$ cat config.mk
export PLATFORM = asap7
export DESIGN_NAME = voq_scheduler
export DESIGN_NICKNAME = d
export VERILOG_FILES = /design/src/rtl/voq_scheduler.sv
export SDC_FILE = /design/constraint.sdc
export NUM_CORES = 1
export LEC_CHECK = 0
export BUFFER_PORTS_ARGS = -buffer_cell BUFx3_ASAP7_75t_R
export CAP_MARGIN = 25
export CORE_UTILIZATION = 25
export CORNER = BC
export DETAILED_ROUTE_END_ITERATION = 8
export PLACE_DENSITY_LB_ADDON = 0.12
export SLEW_MARGIN = 0
export SYNTH_ARGS = -nofsm -noshare
export SYNTH_HDL_FRONTEND = slang
export SYNTH_SLANG_ARGS = --single-unit
$ cat constraint.sdc
# times in ps, capacitances in fF
create_clock -name clk -period 516 [get_ports clk]
set_clock_uncertainty 15 [all_clocks]
set_input_delay 51.6 -clock clk [delete_from_list [all_inputs] [get_ports clk]]
set_output_delay 51.6 -clock clk [all_outputs]
set_load 5 [all_outputs]
$ cat src/rtl/voq_scheduler.sv
// Round-robin crossbar scheduler: snapshots VOQ empty flags, matches one egress per cycle,
// then presents a registered ingress->egress matching for one cycle.
//   state  | meaning
//   S_IDLE | waiting for sched_en
//   S_ITER | one egress arbitrated per cycle
//   S_DONE | matching presented on outputs for one cycle
module voq_scheduler #(
    parameter int PORT_CNT = 4
) (
    input  logic                                  clk,
    input  logic                                  reset,
    input  logic                                  sched_en,
    input  logic [PORT_CNT*PORT_CNT-1:0]          voq_empty,
    output logic                                  busy,
    output logic                                  sched_valid,
    output logic [PORT_CNT-1:0]                   voq_dequeue_en,
    output logic [PORT_CNT*$clog2(PORT_CNT)-1:0]  voq_dequeue_sel
);
    localparam int SW = $clog2(PORT_CNT);

    localparam logic [1:0] S_IDLE = 2'd0;
    localparam logic [1:0] S_ITER = 2'd1;
    localparam logic [1:0] S_DONE = 2'd2;

    logic [1:0]                     state_q, state_d;
    logic [SW-1:0]                  grant_ptr_q [PORT_CNT];
    logic [SW-1:0]                  grant_ptr_d [PORT_CNT];
    logic [SW-1:0]                  start_eg_q, start_eg_d;
    logic [PORT_CNT*PORT_CNT-1:0]   snap_q, snap_d;
    logic [PORT_CNT-1:0]            matched_q, matched_d;
    logic [SW-1:0]                  match_eg_q [PORT_CNT];
    logic [SW-1:0]                  match_eg_d [PORT_CNT];
    logic [SW:0]                    step_q, step_d;

    logic                           busy_q, busy_d;
    logic                           sched_valid_q, sched_valid_d;
    logic [PORT_CNT-1:0]            dq_en_q, dq_en_d;
    logic [PORT_CNT*SW-1:0]         dq_sel_q, dq_sel_d;

    logic [SW-1:0]                  cur_eg;
    logic [SW-1:0]                  cand;
    logic                           hit;
    logic [SW-1:0]                  hit_ing;

    always_comb begin
        state_d     = state_q;
        grant_ptr_d = grant_ptr_q;
        start_eg_d  = start_eg_q;
        snap_d      = snap_q;
        matched_d   = matched_q;
        match_eg_d  = match_eg_q;
        step_d      = step_q;

        // Search the current egress starting at its pointer for the first unmatched requester.
        cur_eg  = start_eg_q + step_q[SW-1:0];
        cand    = '0;
        hit     = 1'b0;
        hit_ing = '0;
        for (int k = 0; k < PORT_CNT; k++) begin
            cand = grant_ptr_q[cur_eg] + SW'(k);
            if (!hit && !matched_q[cand] && !snap_q[{cand, cur_eg}]) begin
                hit     = 1'b1;
                hit_ing = cand;
            end
        end

        case (state_q)
            S_IDLE: begin
                if (sched_en) begin
                    snap_d    = voq_empty;
                    matched_d = '0;
                    for (int i = 0; i < PORT_CNT; i++) match_eg_d[i] = '0;
                    step_d    = '0;
                    state_d   = S_ITER;
                end
            end
            S_ITER: begin
                if (hit) begin
                    matched_d[hit_ing]  = 1'b1;
                    match_eg_d[hit_ing] = cur_eg;
                    grant_ptr_d[cur_eg] = hit_ing + 1'b1;
                end
                step_d = step_q + 1'b1;
                if (step_q == (SW+1)'(PORT_CNT-1)) state_d = S_DONE;
            end
            S_DONE: begin
                start_eg_d = start_eg_q + 1'b1;
                state_d    = S_IDLE;
            end
            default: state_d = S_IDLE;
        endcase

        // Outputs are registered, so they are computed from the next-state values.
        busy_d        = (state_d != S_IDLE);
        sched_valid_d = (state_d == S_DONE);
        dq_en_d       = sched_valid_d ? matched_d : '0;
        dq_sel_d      = '0;
        for (int i = 0; i < PORT_CNT; i++) begin
            dq_sel_d[i*SW +: SW] = sched_valid_d ? match_eg_d[i] : '0;
        end
    end

    always_ff @(posedge clk or negedge reset) begin
        if (!reset) begin
            state_q       <= S_IDLE;
            start_eg_q    <= '0;
            snap_q        <= '1;
            matched_q     <= '0;
            step_q        <= '0;
            busy_q        <= 1'b0;
            sched_valid_q <= 1'b0;
            dq_en_q       <= '0;
            dq_sel_q      <= '0;
            for (int i = 0; i < PORT_CNT; i++) begin
                grant_ptr_q[i] <= '0;
                match_eg_q[i]  <= '0;
            end
        end else begin
            state_q       <= state_d;
            start_eg_q    <= start_eg_d;
            snap_q        <= snap_d;
            matched_q     <= matched_d;
            step_q        <= step_d;
            busy_q        <= busy_d;
            sched_valid_q <= sched_valid_d;
            dq_en_q       <= dq_en_d;
            dq_sel_q      <= dq_sel_d;
            for (int i = 0; i < PORT_CNT; i++) begin
                grant_ptr_q[i] <= grant_ptr_d[i];
                match_eg_q[i]  <= match_eg_d[i];
            end
        end
    end

    assign busy            = busy_q;
    assign sched_valid     = sched_valid_q;
    assign voq_dequeue_en  = dq_en_q;
    assign voq_dequeue_sel = dq_sel_q;

endmodule

; After elaboration in Yosys (flattened, before gate mapping)
; Index checks and enable logic that the tools add are counted.
[word_totals]
ff_bits = 57
in_bits = 19
[op_classes]
bitwise = 3
n_eq_ne = 5
addsub = 7
muxes = 51
n_lt_le_gt_ge = 14
n_reduce_logical = 27
[op_table]
columns = cell, n
row1 = 2-bit 2-to-1 mux, 14
row2 = "4-bit by 5-bit < comparator with 1-bit output, second input constant", 4
row3 = 1-bit binary-select mux with 4-bit select, 4
row4 = 8-bit bitwise mux, 2
row5 = 8-bit 2-to-1 mux, 2
row6 = 8-bit case mux with 2 select lines, 1
row7 = "2-bit by 3-bit < comparator with 1-bit output, second input constant", 5
row8 = 1-bit 2-to-1 mux, 13
row9 = 4-bit 2-to-1 mux, 3
row10 = 1-bit logical NOT, 11
row11 = 1-bit logical AND, 10
row12 = 1-bit binary-select mux with 2-bit select, 4
row13 = 2-bit demux with 2-bit select, 2
row14 = 4-bit case mux with 2 select lines, 1
row15 = "2-bit by 1-bit adder with 2-bit output, second input constant", 3
row16 = "3-bit >= comparator, second input constant", 2
row17 = "3-bit by 1-bit < comparator with 1-bit output, second input constant", 2
row18 = 2-bit NOT with 3-bit output, 2
row19 = 3-bit case mux with 2 select lines, 1
row20 = 2-bit AND reduction, 3
row21 = "2-bit adder, second input constant", 2
row22 = 2-bit binary-select mux with 2-bit select, 1
row23 = "2-bit equality test, second input constant", 2
row24 = 4-bit OR, 1
row25 = 11 further kinds, 12

; Logic depth before layout (Yosys ltp)
; Gate-level depths: netlist of run 1.
[depth]
depth_word = 31
ltp_mapped = 10
mapped_depth_nobuf = 7

; Worst setup path after synthesis of run 1
; Ideal clock, no wire load.
[synth_timing]
kind = reg2reg
from = register start_eg_q[1]
to = register match_eg_q[7] (netlist bit)
setup_time_ps = 14.7
slack_ps = 229.9
stages_incl_launch_ff = 8
period_less_slack_ps = 286.1
n_path_buf = 0
t_arrival_ps = 256.4
cell_sequence = DFFASRHQNx1 > XNOR2x1 > XNOR2x2 > OR3x2 > AO22x2 > AOI211x1 > OR2x2 > AO211x2
[synth_rtl]
columns = element, line_no
row1 = start: declaration, 28  ; logic [SW-1:0] start_eg_q, start_eg_d;
row2 = start signal: assignment, 120  ; start_eg_q <= start_eg_d;
row3 = end signal: indexed assignment, 130  ; match_eg_q[i] <= match_eg_d[i];
row4 = end: declaration, 31  ; logic [SW-1:0] match_eg_q [PORT_CNT];

; Final worst setup path of run 1
[layout_timing]
from = register step_q[0]
to = register grant_ptr_q[4] (netlist bit)
[layout_between]
elab_chain_cells = 24
[layout_rtl]
columns = element, line_no
row1 = start: declaration, 33  ; logic [SW:0] step_q, step_d;
row2 = start signal: assignment, 123  ; step_q <= step_d;
row3 = 2-bit adder *, 55  ; cur_eg = start_eg_q + step_q[SW-1:0];
row4 = 2-bit NOT with 3-bit output (implied by the code), "60, 81"
row5 = 2-bit binary-select mux with 2-bit select, 60  ; cand = grant_ptr_q[cur_eg] + SW'(k);
row6 = 2-bit 2-to-1 mux (implied by the code) (2 in series), 60
row7 = 1-bit binary-select mux with 4-bit select / 1-bit binary-select mux with 2-bit select (equally long branches), 61  ; if (!hit && !matched_q[cand] && !snap_q[{cand, cur_eg}]) begin
row8 = 1-bit 2-to-1 mux (implied by the code), 61
row9 = 1-bit logical NOT, 61
row10 = 1-bit logical AND, 61
row11 = [5 not listed], -
row12 = 1-bit logical NOT, 61
row13 = 1-bit logical AND (2 in series), 61
row14 = 1-bit 2-to-1 mux, 61
row15 = 1-bit logical NOT, 61
row16 = 1-bit logical AND (2 in series), 61
row17 = 2-bit 2-to-1 mux, 61
row18 = 2-bit by 1-bit adder with 2-bit output, 81  ; grant_ptr_d[cur_eg] = hit_ing + 1'b1;
row19 = 8-bit bitwise mux, 81
row20 = end signal: indexed assignment, 129  ; grant_ptr_q[i] <= grant_ptr_d[i];
row21 = end: declaration, 26  ; logic [SW-1:0] grant_ptr_q [PORT_CNT];
; Mark *: on every way between the ends. The rest lies on a longest branch, timed or not. The select of a mux whose other input is x is not followed.
; A chain may end at the register's enable or synchronous reset.

==> results of run 1 <==
[final cells by class]
cell class | count | area [µm²]
multi-input combinational | 234 | 25.46
clock inverter | 2 | 0.1750
fill | 925 | 134.3
tap | 102 | 2.974
tie | 56 | 2.449
timing repair buffer | 48 | 4.039
sequential | 56 | 21.23
inverter | 30 | 1.312
clock buffer | 6 | 0.6853
[cell families (layout without fill, tap and decap cells)]
| logic type | after synthesis | after routing | synth area share (%) |
|---|---|---|---|
| AO/OA/AOI/OAI | 115 | 115 | 28.36 |
| flip-flops | 56 | 56 | 43.10 |
| buffers and inverters | 43 | 86 | 5.121 |
| XOR/XNOR | 7 | 7 | 2.368 |
| AND/OR/NAND/NOR | 112 | 112 | 20.96 |
| other | 1 | 56 | 0.08881 |
[synth_stat cells, types with 4 or more instances]
cell type / instances
DFFASRHQNx1: 56
INVx1: 30
AO21x1: 29
AND2x2: 28
OA21x2: 24
NAND2x1: 22
NOR2x1: 18
OAI21x1: 16
AND3x1: 13
OR3x1: 12
OA211x2: 10
OR2x2: 9
BUFx2: 7
AO32x1: 6
OA31x2: 6
NOR3x1: 5
AO211x2: 4
AO221x1: 4
AOI211x1: 4
[per-layer routing]
| metal | routed length (µm) | global-route usage [%] | vias up |
|---|---|---|---|
| M1 | - | - | 1291 |
| M2 | 472 | 12.29 | 1849 |
| M3 | 509 | 9.907 | 123 |
| M4 | 64 | 1.663 | 17 |
| M5 | 15 | 1.052 | 0 |
| M6 | 0 | 0 | 0 |
| M7 | 0 | 0 | - |
[state kept, by name, indices dropped and copies added (netlist names), 2 cells and up]
register / flops
grant_ptr_q: 8
match_eg_q: 8
matched_q: 4
snap_q: 16
start_eg_q: 2
step_q: 3
voq_dequeue_en: 4
voq_dequeue_sel: 8
[worst max-delay path by stage]
stage	end	slack [ps]	depth (start not counted)
floorplan	match_eg_q[7]$_DFF_PN0_	230	7
global placement	grant_ptr_q[2]$_DFFE_PN0P_	180	7
detailed placement	grant_ptr_q[4]$_DFFE_PN0P_	176	7
CTS	grant_ptr_q[2]$_DFFE_PN0P_	173	7
global route	grant_ptr_q[2]$_DFFE_PN0P_	162	7
finish	grant_ptr_q[4]$_DFFE_PN0P_	173	7
[per-stage QoR]
stage | std cells | area, µm²
after floorplan | 389 | 51.66
after global placement | 510 | 56.22
after detailed placement | 510 | 56.22
after CTS | 530 | 57.96
after global routing | 534 | 58.32
final | 534 | 58.32
[worst register-to-register path, stage delays in order (launching register included)]
cell	delay, ps
DFFASRHQNx1	77
XOR2x1	52
AND2x4	29
OR3x2	28
NAND2x1	23
AND3x1	59
OR2x2	33
OA21x2	16
==> impl_metrics.yaml, run 1 <==
sta:
  finalCriticalPeriod_ps: 342.7
  hold_viol: 0
  setup_viol: 0
  slew_violations: 0
  hold_slack_ps: 9.896
  tns_ps: 0
  max_slew_margin_pct: 50.42
  worst_slew_pin_slew_ps: 158.6
  max_freq_ghz: 2.918
  rsz0062_at_grt: "no"
  final.setup.worst_slack_ps: 173.3
  fin_crit_sh_pct: 66.42
routing:
  via_count: 3280
  drcViolationCount: 0
  viasPerCell: 6.142
  ant_nets: 0
  routed_wl_um: 1061
  wl_per_cell_um: 1.987
  detail_route.iter0.violations: 71
  drt_first_pass_iters: 4
outcome:
  outcome: "finished clean"
setup_path:
  crit_path_max_fanout: 14
  critPathCaptureType: "flip-flop"
  rr_worst_depth: 7
  slowest_delay_ps: 77
  path_buf_inv: 0
  worstReg2RegEnd: "grant_ptr_q[4]$_DFFE_PN0P_"
  cpLargestDelayFamily: "simple AND/OR/NAND/NOR gates"
  rr_startpoint: "step_q[0]$_DFFE_PN0P_"
  worstSetupStartpointType: "flip-flop"
  cp_slowest_cell: "DFFASRHQNx1"
  cp_cell_sequence: "XOR2x1 -> AND2x4 -> OR3x2 -> NAND2x1 -> AND3x1 -> OR2x2 -> OA21x2"
  arrival_ps: 361
  startpoint: "step_q[0]$_DFFE_PN0P_"
  critPathRequiredTime_ps: 534
  path_class: "flip-flop to flip-flop"
  r2r_slack_ps: 173
synthesis:
  seq_area_frac_synth_pct: 43.10
  syn_area_um2: 49.25
  syn_inst: 334
  synthDominantCellAreaShare_pct: 43.10
  synth_largest_area_cell: "DFFASRHQNx1"
  synth-async-reset-ratio_pct: 100.0
  synthTopCellsByArea: "DFFASRHQNx1, AO21x1, AND2x2"
  avgSynthCellArea_um2: 0.1475
  ys_ff_latch: 56
  synth.distinct_cells: 38
  synthFlopType: "DFFASRHQNx1"
  ys_warn_count: 1
global_routing:
  grt_pass1_wl_um: 1650
  grt_max_degree: 57
  grt_use_total_pct: 5.107
  grt_pass1_vias: 3070
  grt_overflow: 0
finish:
  final_cell_mix: "DFFASRHQNx1, TIEHIx1, BUFx3"
  drive_gt1_share_pct: 34.49
  area_growth_pct: 18.41
  antenna_cells: 0
  fin_util_pct: 30.28
  nets: 450
cts:
  cts_max_level: 2
  cts_tree: "built"
  cts_setup_buffers: 0
  cts-root-buf: "BUFx4"
  clk_pin_slew_worst_paths_ps: 23
  cts_hold_buf: 12
  clock_sinks: 56
  cts_buffers: 5
  insertion_delay_ps: 47
  cts_resized: 0
  clockBufferDepth: 2
die:
  dieArea_um2: 257.1
  core_area_um2: 192.6
  ios: 33
  std_cell_rows: 51
  start_util_pct: 25.57
  die_y_um: 16.04
  die_w_um: 16.04
run:
  max_cap_violations: 0
place:
  routabilityCongestion: 0.5334
  post-place-ws_ps: 176.4
  port_buffers: 32
  dp_hpwl_um: 799.8
hold_path:
  hold_class: "input port to asynchronous set/reset pin"
Power of run 1 is left out: the tool's default activity adds up to more than one toggle a clock period on the data nets, which glitch-free logic cannot reach.
==> run 2, diff against run 1 <==
==> constraint.sdc (replaced) <==
# times in ps, capacitances in fF
create_clock -name clk -period 289 [get_ports clk]
set_clock_uncertainty 15 [all_clocks]
set_input_delay 28.9 -clock clk [delete_from_list [all_inputs] [get_ports clk]]
set_output_delay 28.9 -clock clk [all_outputs]
set_load 5 [all_outputs]
==> run 2 against run 1 <==
Compared with the run above:
- global-route usage grew 0.34 points
- first-iteration DRC count grew 66%
- register-to-register slack lost 170 ps
- cell area grew 9.9%
- setup slack lost 170 ps
- largest cell class unchanged
==> impl_metrics.yaml, run 2 (synthesis results as in run 1) <==
outcome:
  outcome: "finished clean"
hold_path:
  hold_class: "input port to flip-flop"
  min_path_cells: 4
  holdCritStartpoint: "voq_empty[11]"
  hold_end: "snap_q[11]$_DFFE_PN1P_"
cts:
  cts_buffers: 5
  insertion_delay_ps: 47
  clockBufferDepth: 2
  cts_tree: "built"
  clk_pin_slew_worst_paths_ps: 23
  clock_sinks: 56
  cts-root-buf: "BUFx4"
  cts_max_level: 2
setup_path:
  path_class: "flip-flop to flip-flop"
  crit_path_max_fanout: 7
  cp_slowest_cell: "DFFASRHQNx1"
  critPathRequiredTime_ps: 317
  cpLargestDelayFamily: "compound AO/OA/AOI/OAI gates"
  path_buf_inv: 2
  worstReg2RegEnd: "voq_dequeue_sel[2]$_DFF_PN0_"
  worstSetupStartpointType: "flip-flop"
  slowest_delay_ps: 57
  critPathCaptureType: "flip-flop"
  arrival_ps: 313
  cp_cell_sequence: "BUFx3 -> NOR2x2 -> XNOR2x2 -> OA31x2 -> BUFx3 -> OA211x2 -> OA21x2 -> OR3x1 -> OA211x2"
  rr_worst_depth: 9
  r2r_slack_ps: 5
  rr_startpoint: "step_q[0]$_DFFE_PN0P_"
sta:
  slew_violations: 0
  hold_viol: 0
  setup_viol: 0
  max_slew_margin_pct: 62.34
  hold_slack_ps: 3.235
  finalCriticalPeriod_ps: 284.1
  rsz0062_at_grt: "yes"
  worst_slew_pin_slew_ps: 120.5
  max_freq_ghz: 3.520
  fin_crit_sh_pct: 98.31
place:
  port_buffers: 32
  dp_hpwl_um: 852.8
  routabilityCongestion: 0.5429
  dpl-instance-area_um2: 58.44
  dp.cells: 534
global_routing:
  grt_use_total_pct: 5.445
  grt_pass1_vias: 3378
  grt_max_degree: 35
  grt_pass1_wl_um: 1797
  grt_overflow: 0
finish:
  fin_util_pct: 33.27
  fin_area_um2: 64.08
  nets: 514
  drive_gt1_share_pct: 43.95
  final_common_cell: "BUFx3"
  antenna_cells: 0
  final_cell_count_no_fill: 598
  area_growth_pct: 30.11
  largest_reg_flops: 16
  final_cell_mix: "BUFx3, DFFASRHQNx1, TIEHIx1"
  top_register: "snap_q"
routing:
  routed_wl_um: 1143
  drcViolationCount: 0
  wl_per_cell_um: 1.911
  detail_route.iter0.violations: 118
  ant_nets: 0
  viasPerCell: 6.050
  via_count: 3618
  drt_first_pass_iters: 3
die:
  std_cell_rows: 51
  die_y_um: 16.04
  ios: 33
  core_area_um2: 192.6
  start_util_pct: 25.57
  dieArea_um2: 257.1
  die_w_um: 16.04
run:
  max_cap_violations: 0
## run 2: cell types whose count changed in the layout (fill, tap and decap cells not counted), moves of 2 or more
cell	before	now
AND2x2	28	26
BUFx6f	1	4
INVx4	2	0
AND2x4	1	3
BUFx3	32	58
BUFx2	15	50
## run 2: layout make-up
| type | instances | area (µm²) |
|---|---|---|
| Clock buffer | 7 | 0.8165 |
| Clock inverter | 1 | 0.07290 |
| Fill cell | 957 | 128.5 |
| Inverter | 30 | 1.312 |
| Multi-Input combinational cell | 235 | 26.00 |
| Sequential cell | 56 | 21.23 |
| Tap cell | 102 | 2.974 |
| Tie cell | 56 | 2.449 |
| Timing Repair Buffer | 111 | 9.229 |
## run 2: tightest hold or removal path: cells and delay by family
| kind | cells | cell delay (ps) |
|---|---|---|
| buf+inv | 3 | 33 |
| compound gates | 1 | 16 |
## run 2: timing repair
| action | CTS | global route |
|---|---|---|
| gates cloned | 0 | 1 |
| gates resized for setup | 1 | 10 |
| setup buffers | 0 | 7 |
| hold buffers | 47 | 2 |
| pin swaps | 0 | 12 |
| endpoints found under the hold margin | 47 | 2 |
| setup endpoints to repair | 8 | 29 |
## run 2: how the worst max path moves through the flow
stage | startpoint | endpoint | cells after the start
6_report | step_q[0]$_DFFE_PN0P_ | voq_dequeue_sel[2]$_DFF_PN0_ | 9
5_1_grt | step_q[0]$_DFFE_PN0P_ | voq_dequeue_sel[2]$_DFF_PN0_ | 9
4_1_cts | step_q[0]$_DFFE_PN0P_ | match_eg_q[1]$_DFF_PN0_ | 9
3_5_place_dp | step_q[0]$_DFFE_PN0P_ | grant_ptr_q[2]$_DFFE_PN0P_ | 8
3_3_place_gp | step_q[0]$_DFFE_PN0P_ | grant_ptr_q[0]$_DFFE_PN0P_ | 8
2_1_floorplan | start_eg_q[1]$_DFFE_PN0P_ | match_eg_q[7]$_DFF_PN0_ | 7
## run 2: routing by layer
layer | track usage [%] | vias to the layer above | wire length [µm]
M2 | 13.24 | 2074 | 507
M4 | 1.694 | 15 | 55
M1 | - | 1419 | -
M5 | 0.9418 | 0 | 16
M3 | 10.65 | 110 | 564
M6 | 0 | 0 | 0
M7 | 0 | - | 0
## run 2: per-stage QoR
stage          setup WS (ps)  TNS, ps
6_report               4.873        0
5_1_grt               -2.623   -8.855
4_1_cts               0.5908        0
3_5_place_dp           1.490        0
3_3_place_gp           1.829        0
2_1_floorplan          2.877        0
Power of run 2 is left out for the same reason.
==> run 3, diff against run 2 <==
--- a/config.mk
+++ b/config.mk
@@ -5,7 +5,7 @@
 export SDC_FILE = /design/constraint.sdc
 export NUM_CORES = 1
 export LEC_CHECK = 0
-export BUFFER_PORTS_ARGS = -buffer_cell BUFx3_ASAP7_75t_R
+export BUFFER_PORTS_ARGS = -buffer_cell BUFx2_ASAP7_75t_R
 export CAP_MARGIN = 25
 export CORE_UTILIZATION = 25
 export CORNER = BC
==> run 3 against run 2 <==
Compared with the run above:
- largest cell class unchanged
- cell area down 3.5%
- critical endpoint is now match_eg_q[0]$_DFF_PN0_
- non-clock buffer count down 18
- worst hold slack worse by 1.4 ps
- critical path type unchanged
- setup slack better by 1.8 ps
- core utilization down 1.2 points
==> impl_metrics.yaml, run 3 (synthesis results as in run 1) <==
finish:
  drive_gt1_share_pct: 40.88
  final_cell_mix: "BUFx2, DFFASRHQNx1, TIEHIx1"
  antenna_cells: 0
  final_common_cell: "BUFx2"
  largest_reg_flops: 16
  top_register: "snap_q"
  nets: 495
  area_growth_pct: 25.61
  final_cell_count_no_fill: 579
routing:
  wl_per_cell_um: 1.955
  viasPerCell: 6.174
  wl_m3_um: 556
  m4WireLength_um: 50
  routed_wl_um: 1132
  wl_m2_um: 509
  drt_first_pass_iters: 2
  detail_route.iter0.violations: 84
  ant_nets: 0
  drcViolationCount: 0
  via_count: 3575
setup_path:
  critPathCaptureType: "flip-flop"
  path_class: "flip-flop to flip-flop"
  arrival_ps: 300
  startpoint: "start_eg_q[0]$_DFFE_PN0P_"
  critPathRequiredTime_ps: 306
  rr_startpoint: "start_eg_q[0]$_DFFE_PN0P_"
  crit_path_max_fanout: 7
  worstSetupStartpointType: "flip-flop"
cts:
  cts_tree: "built"
  cts_max_level: 2
  cts_buffers: 5
  clock_sinks: 56
  cts-root-buf: "BUFx4"
  insertion_delay_ps: 47
  clk_pin_slew_worst_paths_ps: 24
  clockBufferDepth: 2
place:
  routabilityCongestion: 0.5513
  dp.cells: 534
  dp_hpwl_um: 879
  port_buffers: 32
  post-place-ws_ps: 6.077
sta:
  max_slew_margin_pct: 67.32
  max_freq_ghz: 3.542
  hold_slack_ps: 1.786
  finalCriticalPeriod_ps: 282.3
  setup_viol: 0
  worst_slew_pin_slew_ps: 104.6
  fin_crit_sh_pct: 97.69
  slew_violations: 0
  final.setup.worst_slack_ps: 6.685
  tns_ps: 0
  hold_viol: 0
die:
  die_y_um: 16.04
  std_cell_rows: 51
  core_area_um2: 192.6
  dieArea_um2: 257.1
  start_util_pct: 25.57
  ios: 33
  die_w_um: 16.04
hold_path:
  holdCritStartpoint: "sched_en"
  hold_class: "input port to flip-flop"
outcome:
  outcome: "finished clean"
global_routing:
  grt_pass1_vias: 3348
  grt_max_degree: 35
  grt_pass1_wl_um: 1779
  grt_overflow: 0
  grt_use_total_pct: 5.429
run:
  max_cap_violations: 0
==> run 3: layer usage <==
metal	track usage, %	up-vias	share of wire [%]
M6	0	0	0
M4	1.391	15	4.4
M7	0	-	0
M2	13.21	2051	45
M3	10.79	128	49
M5	1.005	0	1.3
M1	-	1381	-
==> run 3: repair_timing <==
action | CTS | global route
setup buffers | 0 | 2
hold buffers | 33 | 2
setup endpoints to repair | 0 | 20
hold endpoints to repair | 25 | 2
resized for setup | 0 | 1
==> run 3: worst max-delay path, stage by stage (launching register included) <==
cell and delay, ps:
DFFASRHQNx1 55, BUFx6f 21, NOR2x2 12, XNOR2x2 35, OR3x2 31, AO22x2 23, BUFx3 17, AOI21x1 16
OA21x2 22, AO32x1 19
==> run 3: final cells by class <==
cell class / count / area [µm²]
timing repair buffer: 93 / 7.275
clock buffer: 8 / 1.152
tap: 102 / 2.974
tie: 56 / 2.449
sequential: 56 / 21.23
fill: 973 / 130.7
inverter: 30 / 1.312
multi-input combinational: 234 / 25.47
==> run 3: worst paths after layout <==
kind / end / slack, ps / cells past startpoint
max in group asynchronous: matched_q[2]$_DFF_PN0_ / 215 / 3
min reg2reg: voq_dequeue_sel[6]$_DFF_PN0_ / 29 / 1
min in group asynchronous: snap_q[4]$_DFFE_PN1P_ / 4 / 2
max: match_eg_q[0]$_DFF_PN0_ / 7 / 9
min: busy$_DFF_PN0_ / 2 / 4
max reg2reg: match_eg_q[0]$_DFF_PN0_ / 7 / 9
==> run 3: metrics by stage <==
stage / cell area, µm² / utilization (%)
detailed placement: 57.97 / 30.10
global placement: 57.97 / 30.10
CTS: 61.53 / 31.95
finish: 61.86 / 32.12
global route: 61.86 / 32.12
floorplan: 51.66 / -
Power of run 3 is left out for the same reason.
